File: src/rtl/aftab_seq_multiplier.sv
// ---------------------------------------------------------------------------
// aftab_seq_multiplier
//   Iterative shift-add multiplier for the AFTAB datapath. Two size-bit
//   operands, each with its own signedness flag (covers MUL/MULH/MULHSU/MULHU),
//   are multiplied as magnitudes over a multi-cycle run. The sign is applied
//   once at the end and the full 2*size-bit product is held on result.
//   result feeds the datapath result registers' in bus; done feeds their ldR.
//
// Parameters
//   size      operand width; the product is 2*size bits wide
//
// Ports
//   clk       in   clock, rising edge
//   rst       in   asynchronous active-high reset
//   clr       in   synchronous clear: abort run, zero result, back to IDLE
//   start     in   request, sampled only in IDLE
//   signed_a  in   a is two's complement
//   signed_b  in   b is two's complement
//   a, b      in   operands, captured with an accepted start
//   busy      out  high in LOAD and MULT
//   done      out  one-cycle pulse while in DONE; result is valid
//   result    out  product, held until the next DONE, clr or rst
//
// Build option
//   AFTAB_MULT_EARLY_EXIT_EN  when defined, the run stops as soon as the
//   remaining multiplier bits are all zero (and skips MULT when |b| == 0).
//   Results are identical; only the latency shrinks.
// ---------------------------------------------------------------------------
module aftab_seq_multiplier #(
  parameter int size = 32
) (
  input  logic                clk,
  input  logic                rst,
  input  logic                clr,
  input  logic                start,
  input  logic                signed_a,
  input  logic                signed_b,
  input  logic [size-1:0]     a,
  input  logic [size-1:0]     b,
  output logic                busy,
  output logic                done,
  output logic [2*size-1:0]   result
);

  localparam int CNT_W = (size > 1) ? $clog2(size) : 1;
  localparam logic [CNT_W-1:0] LAST_CNT = CNT_W'(size - 1);

  typedef enum logic [1:0] {
    IDLE = 2'd0,
    LOAD = 2'd1,
    MULT = 2'd2,
    DONE = 2'd3
  } state_t;

  state_t state_q, state_d;

  logic [size-1:0]   a_q, a_d;
  logic [size-1:0]   b_q, b_d;
  logic              sa_q, sa_d;
  logic              sb_q, sb_d;
  logic              neg_q, neg_d;
  logic [2*size-1:0] mcand_q, mcand_d;
  logic [size-1:0]   mplier_q, mplier_d;
  logic [2*size-1:0] acc_q, acc_d;
  logic [CNT_W-1:0]  count_q, count_d;
  logic [2*size-1:0] result_q, result_d;

  // Magnitude of a possibly-signed operand. -2^(size-1) maps to 2^(size-1),
  // which still fits in size unsigned bits.
  function automatic logic [size-1:0] magnitude(input logic [size-1:0] x,
                                                 input logic is_signed);
    if (is_signed && x[size-1]) return -x;
    return x;
  endfunction

  // Re-apply the product sign, modulo 2^(2*size).
  function automatic logic [2*size-1:0] apply_sign(input logic [2*size-1:0] m,
                                                    input logic neg);
    return neg ? -m : m;
  endfunction

  logic [size-1:0]   mag_a, mag_b;
  logic [2*size-1:0] acc_sum;
  logic [size-1:0]   mplier_shr;
  logic              mult_last;
  logic              load_skip;

  assign mag_a      = magnitude(a_q, sa_q);
  assign mag_b      = magnitude(b_q, sb_q);
  assign acc_sum    = acc_q + (mplier_q[0] ? mcand_q : {2*size{1'b0}});
  assign mplier_shr = mplier_q >> 1;

`ifdef AFTAB_MULT_EARLY_EXIT_EN
  // Stop once no set multiplier bits remain; a zero |b| never enters MULT.
  assign mult_last = (count_q == LAST_CNT) || (mplier_shr == '0);
  assign load_skip = (mag_b == '0);
`else
  assign mult_last = (count_q == LAST_CNT);
  assign load_skip = 1'b0;
`endif

  // State register
  always_ff @(posedge clk or posedge rst) begin
    if (rst) state_q <= IDLE;
    else     state_q <= state_d;
  end

  // Next-state logic
  always_comb begin
    state_d = state_q;
    if (clr) begin
      state_d = IDLE;
    end else begin
      case (state_q)
        IDLE:    if (start) state_d = LOAD;
        LOAD:    state_d = load_skip ? DONE : MULT;
        MULT:    if (mult_last) state_d = DONE;
        DONE:    state_d = IDLE;
        default: state_d = IDLE;
      endcase
    end
  end

  // Output logic
  always_comb begin
    busy = (state_q == LOAD) || (state_q == MULT);
    done = (state_q == DONE);
  end

  assign result = result_q;

  // Datapath next-state
  always_comb begin
    a_d      = a_q;
    b_d      = b_q;
    sa_d     = sa_q;
    sb_d     = sb_q;
    neg_d    = neg_q;
    mcand_d  = mcand_q;
    mplier_d = mplier_q;
    acc_d    = acc_q;
    count_d  = count_q;
    result_d = result_q;
    if (clr) begin
      result_d = '0;
    end else begin
      case (state_q)
        IDLE: begin
          if (start) begin
            a_d  = a;
            b_d  = b;
            sa_d = signed_a;
            sb_d = signed_b;
          end
        end
        LOAD: begin
          mcand_d  = {{size{1'b0}}, mag_a};
          mplier_d = mag_b;
          neg_d    = (sa_q & a_q[size-1]) ^ (sb_q & b_q[size-1]);
          acc_d    = '0;
          count_d  = '0;
          if (load_skip) result_d = '0;
        end
        MULT: begin
          acc_d    = acc_sum;
          mcand_d  = mcand_q << 1;
          mplier_d = mplier_shr;
          count_d  = count_q + CNT_W'(1);
          // Result is taken from this cycle's sum so the last partial product counts.
          if (mult_last) result_d = apply_sign(acc_sum, neg_q);
        end
        default: ;
      endcase
    end
  end

  // Datapath registers
  always_ff @(posedge clk or posedge rst) begin
    if (rst) begin
      a_q      <= '0;
      b_q      <= '0;
      sa_q     <= 1'b0;
      sb_q     <= 1'b0;
      neg_q    <= 1'b0;
      mcand_q  <= '0;
      mplier_q <= '0;
      acc_q    <= '0;
      count_q  <= '0;
      result_q <= '0;
    end else begin
      a_q      <= a_d;
      b_q      <= b_d;
      sa_q     <= sa_d;
      sb_q     <= sb_d;
      neg_q    <= neg_d;
      mcand_q  <= mcand_d;
      mplier_q <= mplier_d;
      acc_q    <= acc_d;
      count_q  <= count_d;
      result_q <= result_d;
    end
  end

endmodule
File: config.mk
export PLATFORM = ihp-sg13g2
export DESIGN_NAME = aftab_seq_multiplier
export DESIGN_NICKNAME = d
export VERILOG_FILES = /design/src/rtl/aftab_seq_multiplier.sv
export SDC_FILE = /design/constraint.sdc
export NUM_CORES = 1
export LEC_CHECK = 0
export ABC_AREA = 1
export BUFFER_PORTS_ARGS = -buffer_cell sg13g2_buf_2
export CAP_MARGIN = 20
export CELL_PAD_IN_SITES_DETAIL_PLACEMENT = 0
export CELL_PAD_IN_SITES_GLOBAL_PLACEMENT = 1
export CORE_AREA = 18 18 348 351
export DETAILED_ROUTE_END_ITERATION = 10
export DIE_AREA = 0 0 366 369
export GPL_ROUTABILITY_DRIVEN = 1
export PLACE_DENSITY = 0.62
export SETUP_SLACK_MARGIN = 0.15
export SKIP_LAST_GASP = 1
export SYNTH_ARGS = -nofsm -noshare
export SYNTH_HDL_FRONTEND = slang
export SYNTH_SLANG_ARGS = --single-unit
File: constraint.sdc
create_clock -name clk -period 8.4 [get_ports clk]
set_input_delay 1.68 -clock clk [delete_from_list [all_inputs] [get_ports clk]]
set_output_delay 1.68 -clock clk [all_outputs]
set_load 0.02 [all_outputs]
# After elaboration in Yosys (flattened, before gate mapping)
# Index checks and enable logic that the tools add are counted.
# op_classes
n_addsub	5
n_eq_ne	6
n_mux	19
bitwise_logic	4
reduce_logical	12
# op_table
op	n
64-bit two-way mux	5
64-bit one-hot mux with 2 select lines	2
32-bit two-way mux	4
64-bit adder	1
32-bit negation	2
64-bit negation	1
32-bit one-hot mux with 2 select lines	1
5-bit one-hot mux with 2 select lines	1
2-bit one-hot mux with 4 select lines	1
2-bit AND reduction	4
2-bit two-way mux	3
3-bit != test, second input constant	2
2-bit nonzero test	3
5-bit by 1-bit adder with 5-bit output, second input constant	1
5-bit == test, second input constant	1
2-bit == test, second input constant	2
3-bit AND reduction	1
1-bit AND	2
2-bit by 1-bit == test with 1-bit output, second input constant	1
1-bit logical AND	2
2-bit logical NOT	1
1-bit two-way mux	2
1-bit logical OR	1
1-bit inverter	1
1-bit bitwise XOR	1
# word_totals
ff_bits	298
in_bits	70
output_inout_bits	66
elab_cells	57

# Depth between registers and ports, before layout
# Gate-level depths: netlist (run 1).
# logic_depth
ltp_word	7
depth_mapped	51
depth_no_buf	50

# Worst setup path after synthesis (run 1)
# No wires, ideal clock.
# synth_path
path_kind	reg-to-reg
startpoint	register mplier_q[0]
endpoint	register result_q[63], in the netlist result[63]
setup_ps	117
t_arrival_ps	3711
t_required_ps	8283
setup_slack_ps	4571
stages_incl_launch_ff	41
n_path_buf	6
cell_sequence	dfrbpq_1 buf_16 nand3_1 buf_2 nand3_1 nand2_1 and2_1 o21ai_1 xnor2_1 nand2_1 nor2_2 nand2_2 nor2_2 nand2_2 nor2_2 nand2_2 nor2_2 nand2_2 [... 5 more ...] nand4_1 buf_4 nor3_2 nand3_1 nor3_2 nand3_1 buf_4 nor3_2 nand3_1 buf_4 nor3_2 nand2_2 o21ai_1 buf_4 nand2_1 nand2_1 nand3_1 nand2_1
# synth_between
elab_chain_len	7
# synth_lines
item	line	source
start, declared	63	logic [size-1:0] mplier_q, mplier_d;
start signal, assigned	197	mplier_q <= mplier_d;
64-bit two-way mux (*)	90	assign acc_sum = acc_q + (mplier_q[0] ? mcand_q : {2*size{1'b0}});
64-bit adder (*)	90	
64-bit negation	79	return neg ? -m : m;
64-bit two-way mux (*)	79	
64-bit two-way mux (*)	170	if (mult_last) result_d = apply_sign(acc_sum, neg_q);
64-bit two-way mux (*)	147	case (state_q)
64-bit two-way mux (*)	144	if (clr) begin
end signal, assigned	200	result_q <= result_d;
end, declared	66	logic [2*size-1:0] result_q, result_d;
# Every way passes the cells marked *; elsewhere a longest branch is shown, timed or not. The select of a mux whose other input is x is not followed.
# A chain may end at the register's enable or synchronous reset.

# Worst setup path after layout (run 1)
# layout_path
startpoint	register mplier_q[0]
endpoint	register result_q[61], in the netlist result[61]
# The elaborated chain is that of the path after synthesis.

==> results.py, run 1 <==
metrics = {
    "run": {
        "drv_cap": 0,
    },
    "grt": {
        "grt_use_metal3": 0.121,
        "grt_pass1_vias": 16433,
        "grt_use_metal2": 0.142,
        "grt_pass1_wl_mm": 106,
        "grtUsageTotal": 0.0655,
        "grt.overflow.total": 0,
        "antenna_found_initial": 0,
        "grt_busiest_layer": "Metal2",
        "gr-usage-metal4": 0,
        "grt_max_degree": 9,
    },
    "routing": {
        "drtAntennaViolNets": 0,
        "drt_wl_total_mm": 68.4,
        "metal4_length_um": 462,
        "first_pass_iters": 5,
        "drc": 0,
        "vias_per_cell": 5.93,
        "drt_iter0_drc": 737,
        "via_count": 15634,
        "wire_per_inst_um": 25.9,
        "wl_metal2_mm": 33.5,
        "wl_metal3_mm": 34.4,
    },
    "timing": {
        "whs_ns": 0.280,
        "finalCritPeriodShare": 0.614,
        "finalSetupViolCount": 0,
        "fin_crit_ns": 5.16,
        "slew_violations": 0,
        "fin_skew_ns": 0.00830,
        "fmax_mhz": 194,
        "rsz0062_at_grt": "false",
        "slew-limit-headroom": 0.737,
        "setup_tns_ns": 0,
        "worst_slew_pin_slew_ns": 0.660,
        "hold_violations": 0,
        "drv_fanout": 0,
    },
    "cts": {
        "clockRootBuffer": "buf_16",
        "clk_latency_ns": 0.28,
        "cts_tree": "built",
        "cts_sinks": 298,
        "ctsResizeCount": 0,
        "cts_hold_buf": 0,
        "htreeDepth": 3,
        "cts_setup_buffers": 0,
        "cts_buffers": 47,
        "cts_buffer_depth": 3,
        "cts.reportedPaths.clkPinSlew_ns": 0.02,
    },
    "synth": {
        "synth_warnings": 1,
        "avgSynthCellArea_um2": 13.5,
        "syn-cell-area_um2": 32300,
        "yosysSeqAreaShare": 0.451,
        "synth_nets": 2463,
        "synthFlopType": "dfrbpq_1",
        "ys_seq_elements": 298,
        "yosysUniqueCellTypes": 32,
        "syn_inst": 2393,
    },
    "worst_setup_path": {
        "start_kind": "flop",
        "crit_type": "reg -> reg",
        "slowest_stage": "o21ai_1",
        "endpoint_kind": "flop",
        "critPathArrivalTime_ns": 5.32,
        "worstPathMaxFanout": 8,
        "worstPathRequired_ns": 8.56,
        "crit_top_cell": "nand3_1",
        "critPathMaxStageDelay_ns": 0.28,
    },
    "cells_and_area": {
        "fin_cells": 2638,
        "design_area_um2": 36200,
        "fin_util": 0.334,
        "nets": 2707,
        "n_antenna_cell": 0,
        "most-common-layout-cells": "nand2_1 (398), inv_1 (344), o21ai_1 (337), dfrbpq_1 (298), a21oi_1 (235)",
        "mostFrequentLayoutCell": "nand2_1",
        "drive_above_1_share": 0.0796,
        "syn_to_final_growth_pct": 11.9,
    },
    "placement": {
        "dp_cells": 2588,
        "postPlaceCellArea_um2": 33900,
        "dp_hpwl_mm": 54.9,
        "routabilityCongestion": 0.481,
        "port_buffers": 135,
    },
    "hold_path": {
        "min_path_type": "reg -> reg",
    },
    "floorplan": {
        "tapCellCount": 0,
        "coreArea_um2": 108000,
        "initial_core_util": 0.298,
        "die_area_um2": 135000,
        "fp.dieW_um": 366,
        "pin_count": 136,
        "fp.dieH_um": 369,
        "rows": 87,
    },
    "run_status": {
        "status": "finished, final reports clean",
    },
    "power": {
        "leakage_nw": 4660,
        "p_per_area_nw_per_um2": 138,
        "ir_drop_mv": 2.64,
    },
}
cell type report:
type                    instances  area (um2)
fillers                      7206       72200
multi-input cells            1627       14900
flip-flops and latches        298       14600
repair buffers                318        2550
clock buffers                  50        2270
inverters                     345        1890
synthesized netlist by cell type (15+ instances only):
cell | n | area [um2]
a21o_1 | 20 | 254
a21oi_1 | 235 | 2130
and2_1 | 21 | 191
buf_1 | 116 | 842
dfrbpq_1 | 298 | 14600
inv_1 | 344 | 1870
mux2_1 | 51 | 925
nand2_1 | 398 | 2890
nand2b_1 | 26 | 236
nand3_1 | 102 | 925
nor2_1 | 209 | 1520
nor2b_1 | 15 | 136
nor3_1 | 60 | 544
o21ai_1 | 337 | 3060
xnor2_1 | 74 | 1070
xor2_1 | 22 | 319
metrics by stage:
step	worst slack, ns	total power, mW
2_1_floorplan	1.49	3.42
3_5_place_dp	3.23	3.70
6_report	3.24	5.00
4_1_cts	3.21	5.02
3_3_place_gp	3.35	3.69
5_1_grt	2.57	5.26
where the power goes:
group	total (mW)	internal, mW	switching (mW)
registers	2.48	2.35	0.126
logic	1.20	0.422	0.781
clock network	1.31	0.865	0.445
total	5.00	3.64	1.35
logic make-up (layout without fill, tap and decap cells):
group	count (synthesis)	count (layout)	share of synthesized area
buffers and inverters	468	713	0.0882
AOI/OAI and AO/OA	599	599	0.171
muxes	51	51	0.0286
DFF	298	298	0.451
and+or+nand+nor	881	881	0.217
xor gates and xnor gates	96	96	0.0431
state kept, by name (all words and copies together) (netlist names):
register  cells
acc_q        64
sa_q          1
result       64
sb_q          1
mplier_q     32
mcand_q      64
a_q          32
count_q       5
state_q       2
b_q          32
neg_q         1
critical path: cells and delay by family (launching register included):
family	cells	cell delay, ns
XOR/XNOR	1	0.20
buffers and inverters	3	0.44
AND/OR/NAND/NOR	30	3.75
flip-flops	1	0.23
AO/OA/AOI/OAI	2	0.42
per-layer routing:
layer | part of all wire | vias to the layer above
Metal5 | 0 | -
Metal2 | 0.49 | 7103
Metal4 | 0.0068 | 0
Metal1 | - | 8433
Metal3 | 0.50 | 98
path summary, 6_finish.rpt:
check / startpoint / to / slack [ns] / depth (start not counted)
worst max register to register: mplier_q[0] / result[61] / 3.24 / 36
worst max-delay path: mplier_q[0] / result[61] / 3.24 / 36
max in group asynchronous: rst / result[17] / 5.21 / 9
worst min register to register: count_q[3] / count_q[3] / 0.28 / 2
min in group asynchronous: rst / b_q[3] / 1.72 / 2
worst min-delay path: count_q[3] / count_q[3] / 0.28 / 2
No activity file was read; power rests on OpenSTA's default activity.
==> run 2: changes to the inputs <==
--- a/config.mk
+++ b/config.mk
@@ -14,7 +14,7 @@
 export DETAILED_ROUTE_END_ITERATION = 10
 export DIE_AREA = 0 0 366 369
 export GPL_ROUTABILITY_DRIVEN = 1
-export PLACE_DENSITY = 0.62
+export PLACE_DENSITY = 0.65
 export SETUP_SLACK_MARGIN = 0.15
 export SKIP_LAST_GASP = 1
 export SYNTH_ARGS = -nofsm -noshare
==> constraint.sdc (replaced) <==
create_clock -name clk -period 4.7 [get_ports clk]
set_input_delay 0.94 -clock clk [delete_from_list [all_inputs] [get_ports clk]]
set_output_delay 0.94 -clock clk [all_outputs]
set_load 0.02 [all_outputs]
==> run 2 against run 1 <==
Critical path depth up 2. Clock-buffer cell count unchanged. Sequential share of layout area down 0.49 points. Total power up 80%. Flip-flop and latch count unchanged. Largest cell class unchanged. Register-to-register slack worse by 2.9 ns. Die area unchanged. Via count up 1.4%. Cell count up 2.1%. Largest power group unchanged. Non-clock buffer count up 55.
==> results.py, run 2 (synthesis gave the netlist of run 1 again) <==
metrics = {
    "power": {
        "ir_drop_mv": 5.21,
        "p_per_area_nw_per_um2": 245,
        "total_power_mw": 8.99,
        "leakage_nw": 4640,
    },
    "floorplan": {
        "fp.dieW_um": 366,
        "rows": 87,
        "die_area_um2": 135000,
        "initial_core_util": 0.298,
        "tapCellCount": 0,
        "pin_count": 136,
        "fp.dieH_um": 369,
        "coreArea_um2": 108000,
    },
    "timing": {
        "fin_skew_ns": 0.00776,
        "slew_violations": 0,
        "worst_slew_pin_slew_ns": 0.340,
        "fin_crit_ns": 4.35,
        "finalCritPeriodShare": 0.926,
        "finalSetupViolCount": 0,
        "slew-limit-headroom": 0.865,
        "fmax_mhz": 230,
        "hold_violations": 0,
        "whs_ns": 0.284,
        "setup_tns_ns": 0,
        "drv_fanout": 0,
        "rsz0062_at_grt": "true",
    },
    "grt": {
        "grt_use_metal3": 0.118,
        "grt_max_degree": 9,
        "grt_pass1_wl_mm": 106,
        "grt_busiest_layer": "Metal2",
        "antenna_found_initial": 0,
        "grt_use_metal2": 0.142,
        "grtUsageTotal": 0.0648,
        "grt_pass1_vias": 16457,
        "grt.overflow.total": 0,
        "gr-usage-metal4": 0,
    },
    "cts": {
        "cts_buffers": 47,
        "cts_hold_buf": 0,
        "clockRootBuffer": "buf_16",
        "clk_latency_ns": 0.28,
        "htreeDepth": 3,
        "cts.reportedPaths.clkPinSlew_ns": 0.03,
        "cts_tree": "built",
        "cts_buffer_depth": 3,
        "cts_sinks": 298,
    },
    "worst_setup_path": {
        "r2r_setup_slack_ns": 0.35,
        "reg2reg_depth": 38,
        "critPathMaxStageDelay_ns": 0.25,
        "slowest_stage": "dfrbpq_2",
        "r2r-start": "mplier_q[0]",
        "critical_path.reg2reg.endpoint": "result[63]",
        "endpoint_kind": "flop",
        "crit_end": "result[63]",
        "worstPathRequired_ns": 4.86,
        "critPathArrivalTime_ns": 4.52,
        "crit_type": "reg -> reg",
        "worstPathMaxFanout": 8,
        "critical_path.startpoint": "mplier_q[0]",
        "start_kind": "flop",
    },
    "cells_and_area": {
        "most-common-layout-cells": "nand2_1 (395), inv_1 (343), o21ai_1 (337), dfrbpq_1 (297), a21oi_1 (235)",
        "nets": 2762,
        "drive_above_1_share": 0.0828,
        "fin_util": 0.338,
        "n_antenna_cell": 0,
        "mostFrequentLayoutCell": "nand2_1",
        "syn_to_final_growth_pct": 13.3,
    },
    "hold_path": {
        "min_path_type": "reg -> reg",
    },
    "routing": {
        "drt_iter0_drc": 624,
        "first_pass_iters": 5,
        "vias_per_cell": 5.89,
        "wl_metal2_mm": 33.4,
        "drc": 0,
        "via_count": 15855,
        "metal4_length_um": 856,
        "drtAntennaViolNets": 0,
        "wire_per_inst_um": 25.1,
        "wl_metal3_mm": 33.4,
        "drt_wl_total_mm": 67.7,
    },
    "run": {
        "drv_cap": 0,
    },
    "run_status": {
        "status": "finished, final reports clean",
    },
    "placement": {
        "routabilityCongestion": 0.480,
        "dp_hpwl_mm": 54.4,
        "port_buffers": 135,
    },
}
[run 2: changes by cell type in the layout (fill, tap and decap cells not counted), sizes merged]
cell  change
buf      +55
[run 2: critical path: cells and delay by family, from the launching register on]
kind	cells	cell delay (ns)
compound gates	2	0.16
buf+inv	6	0.62
simple gates	29	3.04
xor+xnor	1	0.14
flops	1	0.25
[run 2: worst min path at each step]
| stage | startpoint | endpoint | slack [ns] | cells past startpoint |
|---|---|---|---|---|
| after floorplan | count_q[3] | count_q[3] | 0.26 | 2 |
| after global placement | count_q[3] | count_q[3] | 0.28 | 2 |
| after detailed placement | a_q[0] | mcand_q[0] | 0.28 | 2 |
| after CTS | count_q[3] | count_q[3] | 0.29 | 2 |
| after global routing | count_q[3] | count_q[3] | 0.30 | 2 |
| final | a_q[0] | mcand_q[0] | 0.28 | 2 |
[run 2: layer usage]
layer,vias up,share of wire
Metal5,-,0
Metal4,0,0.013
Metal3,157,0.49
Metal2,7150,0.49
Metal1,8548,-
[run 2: layout make-up]
| cell class | count | area, um2 |
|---|---|---|
| clock buffers | 50 | 2270 |
| repair buffers | 373 | 2980 |
| flip-flops and latches | 298 | 14600 |
| multi-input cells | 1627 | 14900 |
| inverters | 345 | 1890 |
| fillers | 7213 | 71800 |
[run 2: timing repair]
item	4_1_cts	5_1_grt
setup endpoints to repair	4	22
pin swaps	2	21
setup buffers	2	27
gates cloned	0	0
gates resized for setup	0	7
[run 2: stage by stage]
stage | cell area, um2 | setup slack (ns) | std cells
finish | 36700 | 0.346 | 2693
floorplan | 32300 | 0.871 | 2393
detailed placement | 34100 | 0.00154 | 2614
global placement | 34100 | 0.0940 | 2614
CTS | 36400 | 0.178 | 2666
global route | 36700 | 0.0125 | 2693
[run 2: report_power, final]
group / internal [mW] / switching (mW)
Combinational: 0.805 / 1.42
Sequential: 4.21 / 0.229
Clock: 1.55 / 0.780
==> run 3: changes to the inputs <==
--- a/config.mk
+++ b/config.mk
@@ -5,16 +5,15 @@
 export SDC_FILE = /design/constraint.sdc
 export NUM_CORES = 1
 export LEC_CHECK = 0
-export ABC_AREA = 1
 export BUFFER_PORTS_ARGS = -buffer_cell sg13g2_buf_2
 export CAP_MARGIN = 20
 export CELL_PAD_IN_SITES_DETAIL_PLACEMENT = 0
 export CELL_PAD_IN_SITES_GLOBAL_PLACEMENT = 1
-export CORE_AREA = 18 18 348 351
+export CORE_AREA = 24 24 395 398
 export DETAILED_ROUTE_END_ITERATION = 10
-export DIE_AREA = 0 0 366 369
+export DIE_AREA = 0 0 419 422
 export GPL_ROUTABILITY_DRIVEN = 1
-export PLACE_DENSITY = 0.65
+export PLACE_DENSITY = 0.64
 export SETUP_SLACK_MARGIN = 0.15
 export SKIP_LAST_GASP = 1
 export SYNTH_ARGS = -nofsm -noshare
==> run 3 against run 2 <==
Global-route usage increased by 0.24 points. Routed wire length increased by 38%. Total power rose by 6.2%. Cell area is 19% higher. Combinational power is 23% higher. Clock power is 2% higher. Cell count rose by 18%. Sequential share of layout area down 6.4 points. Area after synthesis is 27% higher. Maximum frequency up 5.4%. Critical path type unchanged.
==> results.py, run 3 <==
metrics = {
    "placement": {
        "postPlaceCellArea_um2": 41400,
        "dp_hpwl_mm": 74.8,
        "port_buffers": 135,
        "dp_cells": 3114,
        "routabilityCongestion": 0.480,
        "dpl_worst_slack_ns": 0.493,
    },
    "synth": {
        "synth_warnings": 1,
        "synth_area_leaders": "dfrbpq_1 (36%), o21ai_1 (8.5%), nand2_1 (6.5%)",
        "yosysUniqueCellTypes": 37,
        "synth_common_cells": "o21ai_1 (382), nand2_1 (368), dfrbpq_1 (298)",
        "syn-cell-area_um2": 40900,
        "ys_seq_elements": 298,
        "synth_nets": 3093,
        "yosysSeqAreaShare": 0.357,
        "yosysTopAreaCellShare": 0.357,
        "synthFlopType": "dfrbpq_1",
        "yosysMostFrequentCell": "o21ai_1",
        "synth_top_area_cell": "dfrbpq_1",
        "avgSynthCellArea_um2": 13.5,
        "syn_inst": 3023,
    },
    "worst_setup_path": {
        "reg2reg_depth": 18,
        "critical_path.startpoint": "mplier_q[0]",
        "crit_end": "result[63]",
        "crit_type": "reg -> reg",
        "r2r-start": "mplier_q[0]",
        "crit_chain": "buf_1 > buf_1 > buf_1 > a221oi_1 > a221oi_1 > a21oi_1 > a221oi_1 > a21oi_1 > o21ai_1 > xor2_1 > nand4_1 > or4_1 > nor4_2 > and4_1 > nand4_1 > o21ai_1 > xor2_1 > o21ai_1",
        "r2r_setup_slack_ns": 0.57,
        "cp.buffers_inverters": 3,
        "slowest_stage": "a221oi_1",
        "critical_path.reg2reg.endpoint": "result[63]",
        "critPathMaxStageDelay_ns": 0.43,
        "endpoint_kind": "flop",
        "worstPathMaxFanout": 8,
        "start_kind": "flop",
        "cp_num_cells": 18,
        "critPathArrivalTime_ns": 4.28,
        "cp_top_family": "compound AO/OA/AOI/OAI gates",
        "worstPathRequired_ns": 4.85,
    },
    "cells_and_area": {
        "design_area_um2": 43700,
        "syn_to_final_growth_pct": 6.74,
        "fin_cells": 3171,
        "nets": 3240,
        "most-common-layout-cells": "o21ai_1 (382), nand2_1 (368), buf_1 (320), dfrbpq_1 (298), nor2_1 (208)",
        "mostFrequentLayoutCell": "o21ai_1",
        "drive_above_1_share": 0.0687,
        "nFillCells": 9290,
        "n_antenna_cell": 0,
    },
    "timing": {
        "finalCritPeriodShare": 0.879,
        "worst_slew_pin_slew_ns": 0.860,
        "fin_crit_ns": 4.13,
        "finalSetupViolCount": 0,
        "slew_violations": 0,
        "hold_violations": 0,
        "setup_tns_ns": 0,
        "slew-limit-headroom": 0.657,
        "fmax_mhz": 242,
        "whs_ns": 0.277,
        "fin_skew_ns": 0.00764,
        "rsz0062_at_grt": "false",
        "drv_fanout": 0,
        "setup_ws_ns": 0.568,
    },
    "grt": {
        "grtUsageTotal": 0.0672,
        "grt_max_degree": 9,
        "grt.overflow.total": 0,
        "grt_pass1_wl_mm": 142,
        "grt_pass1_vias": 20874,
        "antenna_found_initial": 0,
    },
    "floorplan": {
        "rows": 98,
        "die_area_um2": 177000,
        "coreArea_um2": 137000,
        "fp.dieW_um": 419,
        "pin_count": 136,
        "initial_core_util": 0.298,
        "fp.dieH_um": 422,
        "tapCellCount": 0,
    },
    "power": {
        "ir_drop_mv": 7.22,
        "leakage_nw": 6010,
        "p_per_area_nw_per_um2": 218,
    },
    "run_status": {
        "status": "finished, final reports clean",
    },
    "cts": {
        "cts_buffers": 47,
        "cts.reportedPaths.clkPinSlew_ns": 0.02,
        "htreeDepth": 3,
        "cts_sinks": 298,
        "cts_buffer_depth": 3,
        "clk_latency_ns": 0.28,
        "clockRootBuffer": "buf_16",
        "cts_tree": "built",
    },
    "routing": {
        "wire_per_inst_um": 29.4,
        "drt_wl_total_mm": 93.1,
        "drc": 0,
        "first_pass_iters": 5,
        "vias_per_cell": 6.37,
        "via_count": 20198,
        "drtAntennaViolNets": 0,
        "drt_iter0_drc": 841,
    },
    "hold_path": {
        "min_path_type": "reg -> reg",
        "hold_depth": 2,
    },
    "run": {
        "drv_cap": 0,
    },
}
## run 3: changes by cell type in the layout (fill, tap and decap cells not counted), moves of 65 or more
cell and delta:
inv_1 -214, a22oi_1 +111, xor2_1 +91, buf_1 +88
a21oi_1 -71, nor2b_1 +65, xnor2_1 +65
## run 3: worst register-to-register path, delay by kind of cell, from the launching register on
family                 cells  stage delay (ns)
AO/OA/AOI/OAI              8             1.65
XOR/XNOR                   2             0.34
buffers and inverters      3             0.57
flip-flops                 1             0.23
AND/OR/NAND/NOR            5             1.21
## run 3: metrics by stage
stage,power [mW],util
6_report,9.55,0.318
5_1_grt,10.1,0.318
4_1_cts,9.61,0.318
3_5_place_dp,7.21,0.301
3_3_place_gp,7.21,0.301
2_1_floorplan,6.57,-
## run 3: how the worst min path moves through the flow
stage / from / end / slack, ns
2_1_floorplan: mplier_q[27] / mplier_q[27] / 0.26
3_3_place_gp: acc_q[60] / acc_q[60] / 0.27
3_5_place_dp: result[44] / result[44] / 0.28
4_1_cts: acc_q[60] / acc_q[60] / 0.28
5_1_grt: result[35] / result[35] / 0.29
6_report: result[29] / result[29] / 0.28
## run 3: metal layers
layer	part of all wire	wire, um	track usage
Metal5	0.000086	8	0
Metal4	0.021	1940	0.000402
Metal3	0.48	44400	0.117
Metal2	0.50	46800	0.154
## run 3: cells by family (layout without fill, tap and decap cells)
group                     count (synthesis)  count (layout)  synth area share
muxes                                    73              73            0.0324
DFF                                     298             298             0.357
AOI/OAI and AO/OA                       762             762             0.185
buffers and inverters                   497             645            0.0948
and+or+nand+nor                        1141            1141             0.241
xor gates and xnor gates                252             252            0.0894
## run 3: layout make-up
cell class	count	area (um2)	area share
Timing Repair Buffer	464	3650	0.0836
Multi-Input combinational cell	2228	22500	0.514
Sequential cell	298	14600	0.334
Clock buffer	50	2270	0.0519
Inverter	131	717	0.0164
## run 3: where the power goes
part / total, mW / switching (mW) / internal (mW)
Clock: 2.38 / 0.823 / 1.55
Combinational: 2.73 / 1.70 / 1.03
Sequential: 4.44 / 0.352 / 4.08
Total: 9.55 / 2.88 / 6.66
## run 3: repair_timing
item | 4_1_cts | 5_1_grt
resized for setup | 0 | 0
hold buffers | 0 | 0
endpoints found under the hold margin | 0 | 0
setup endpoints to repair | 0 | 3
setup buffers | 0 | 7
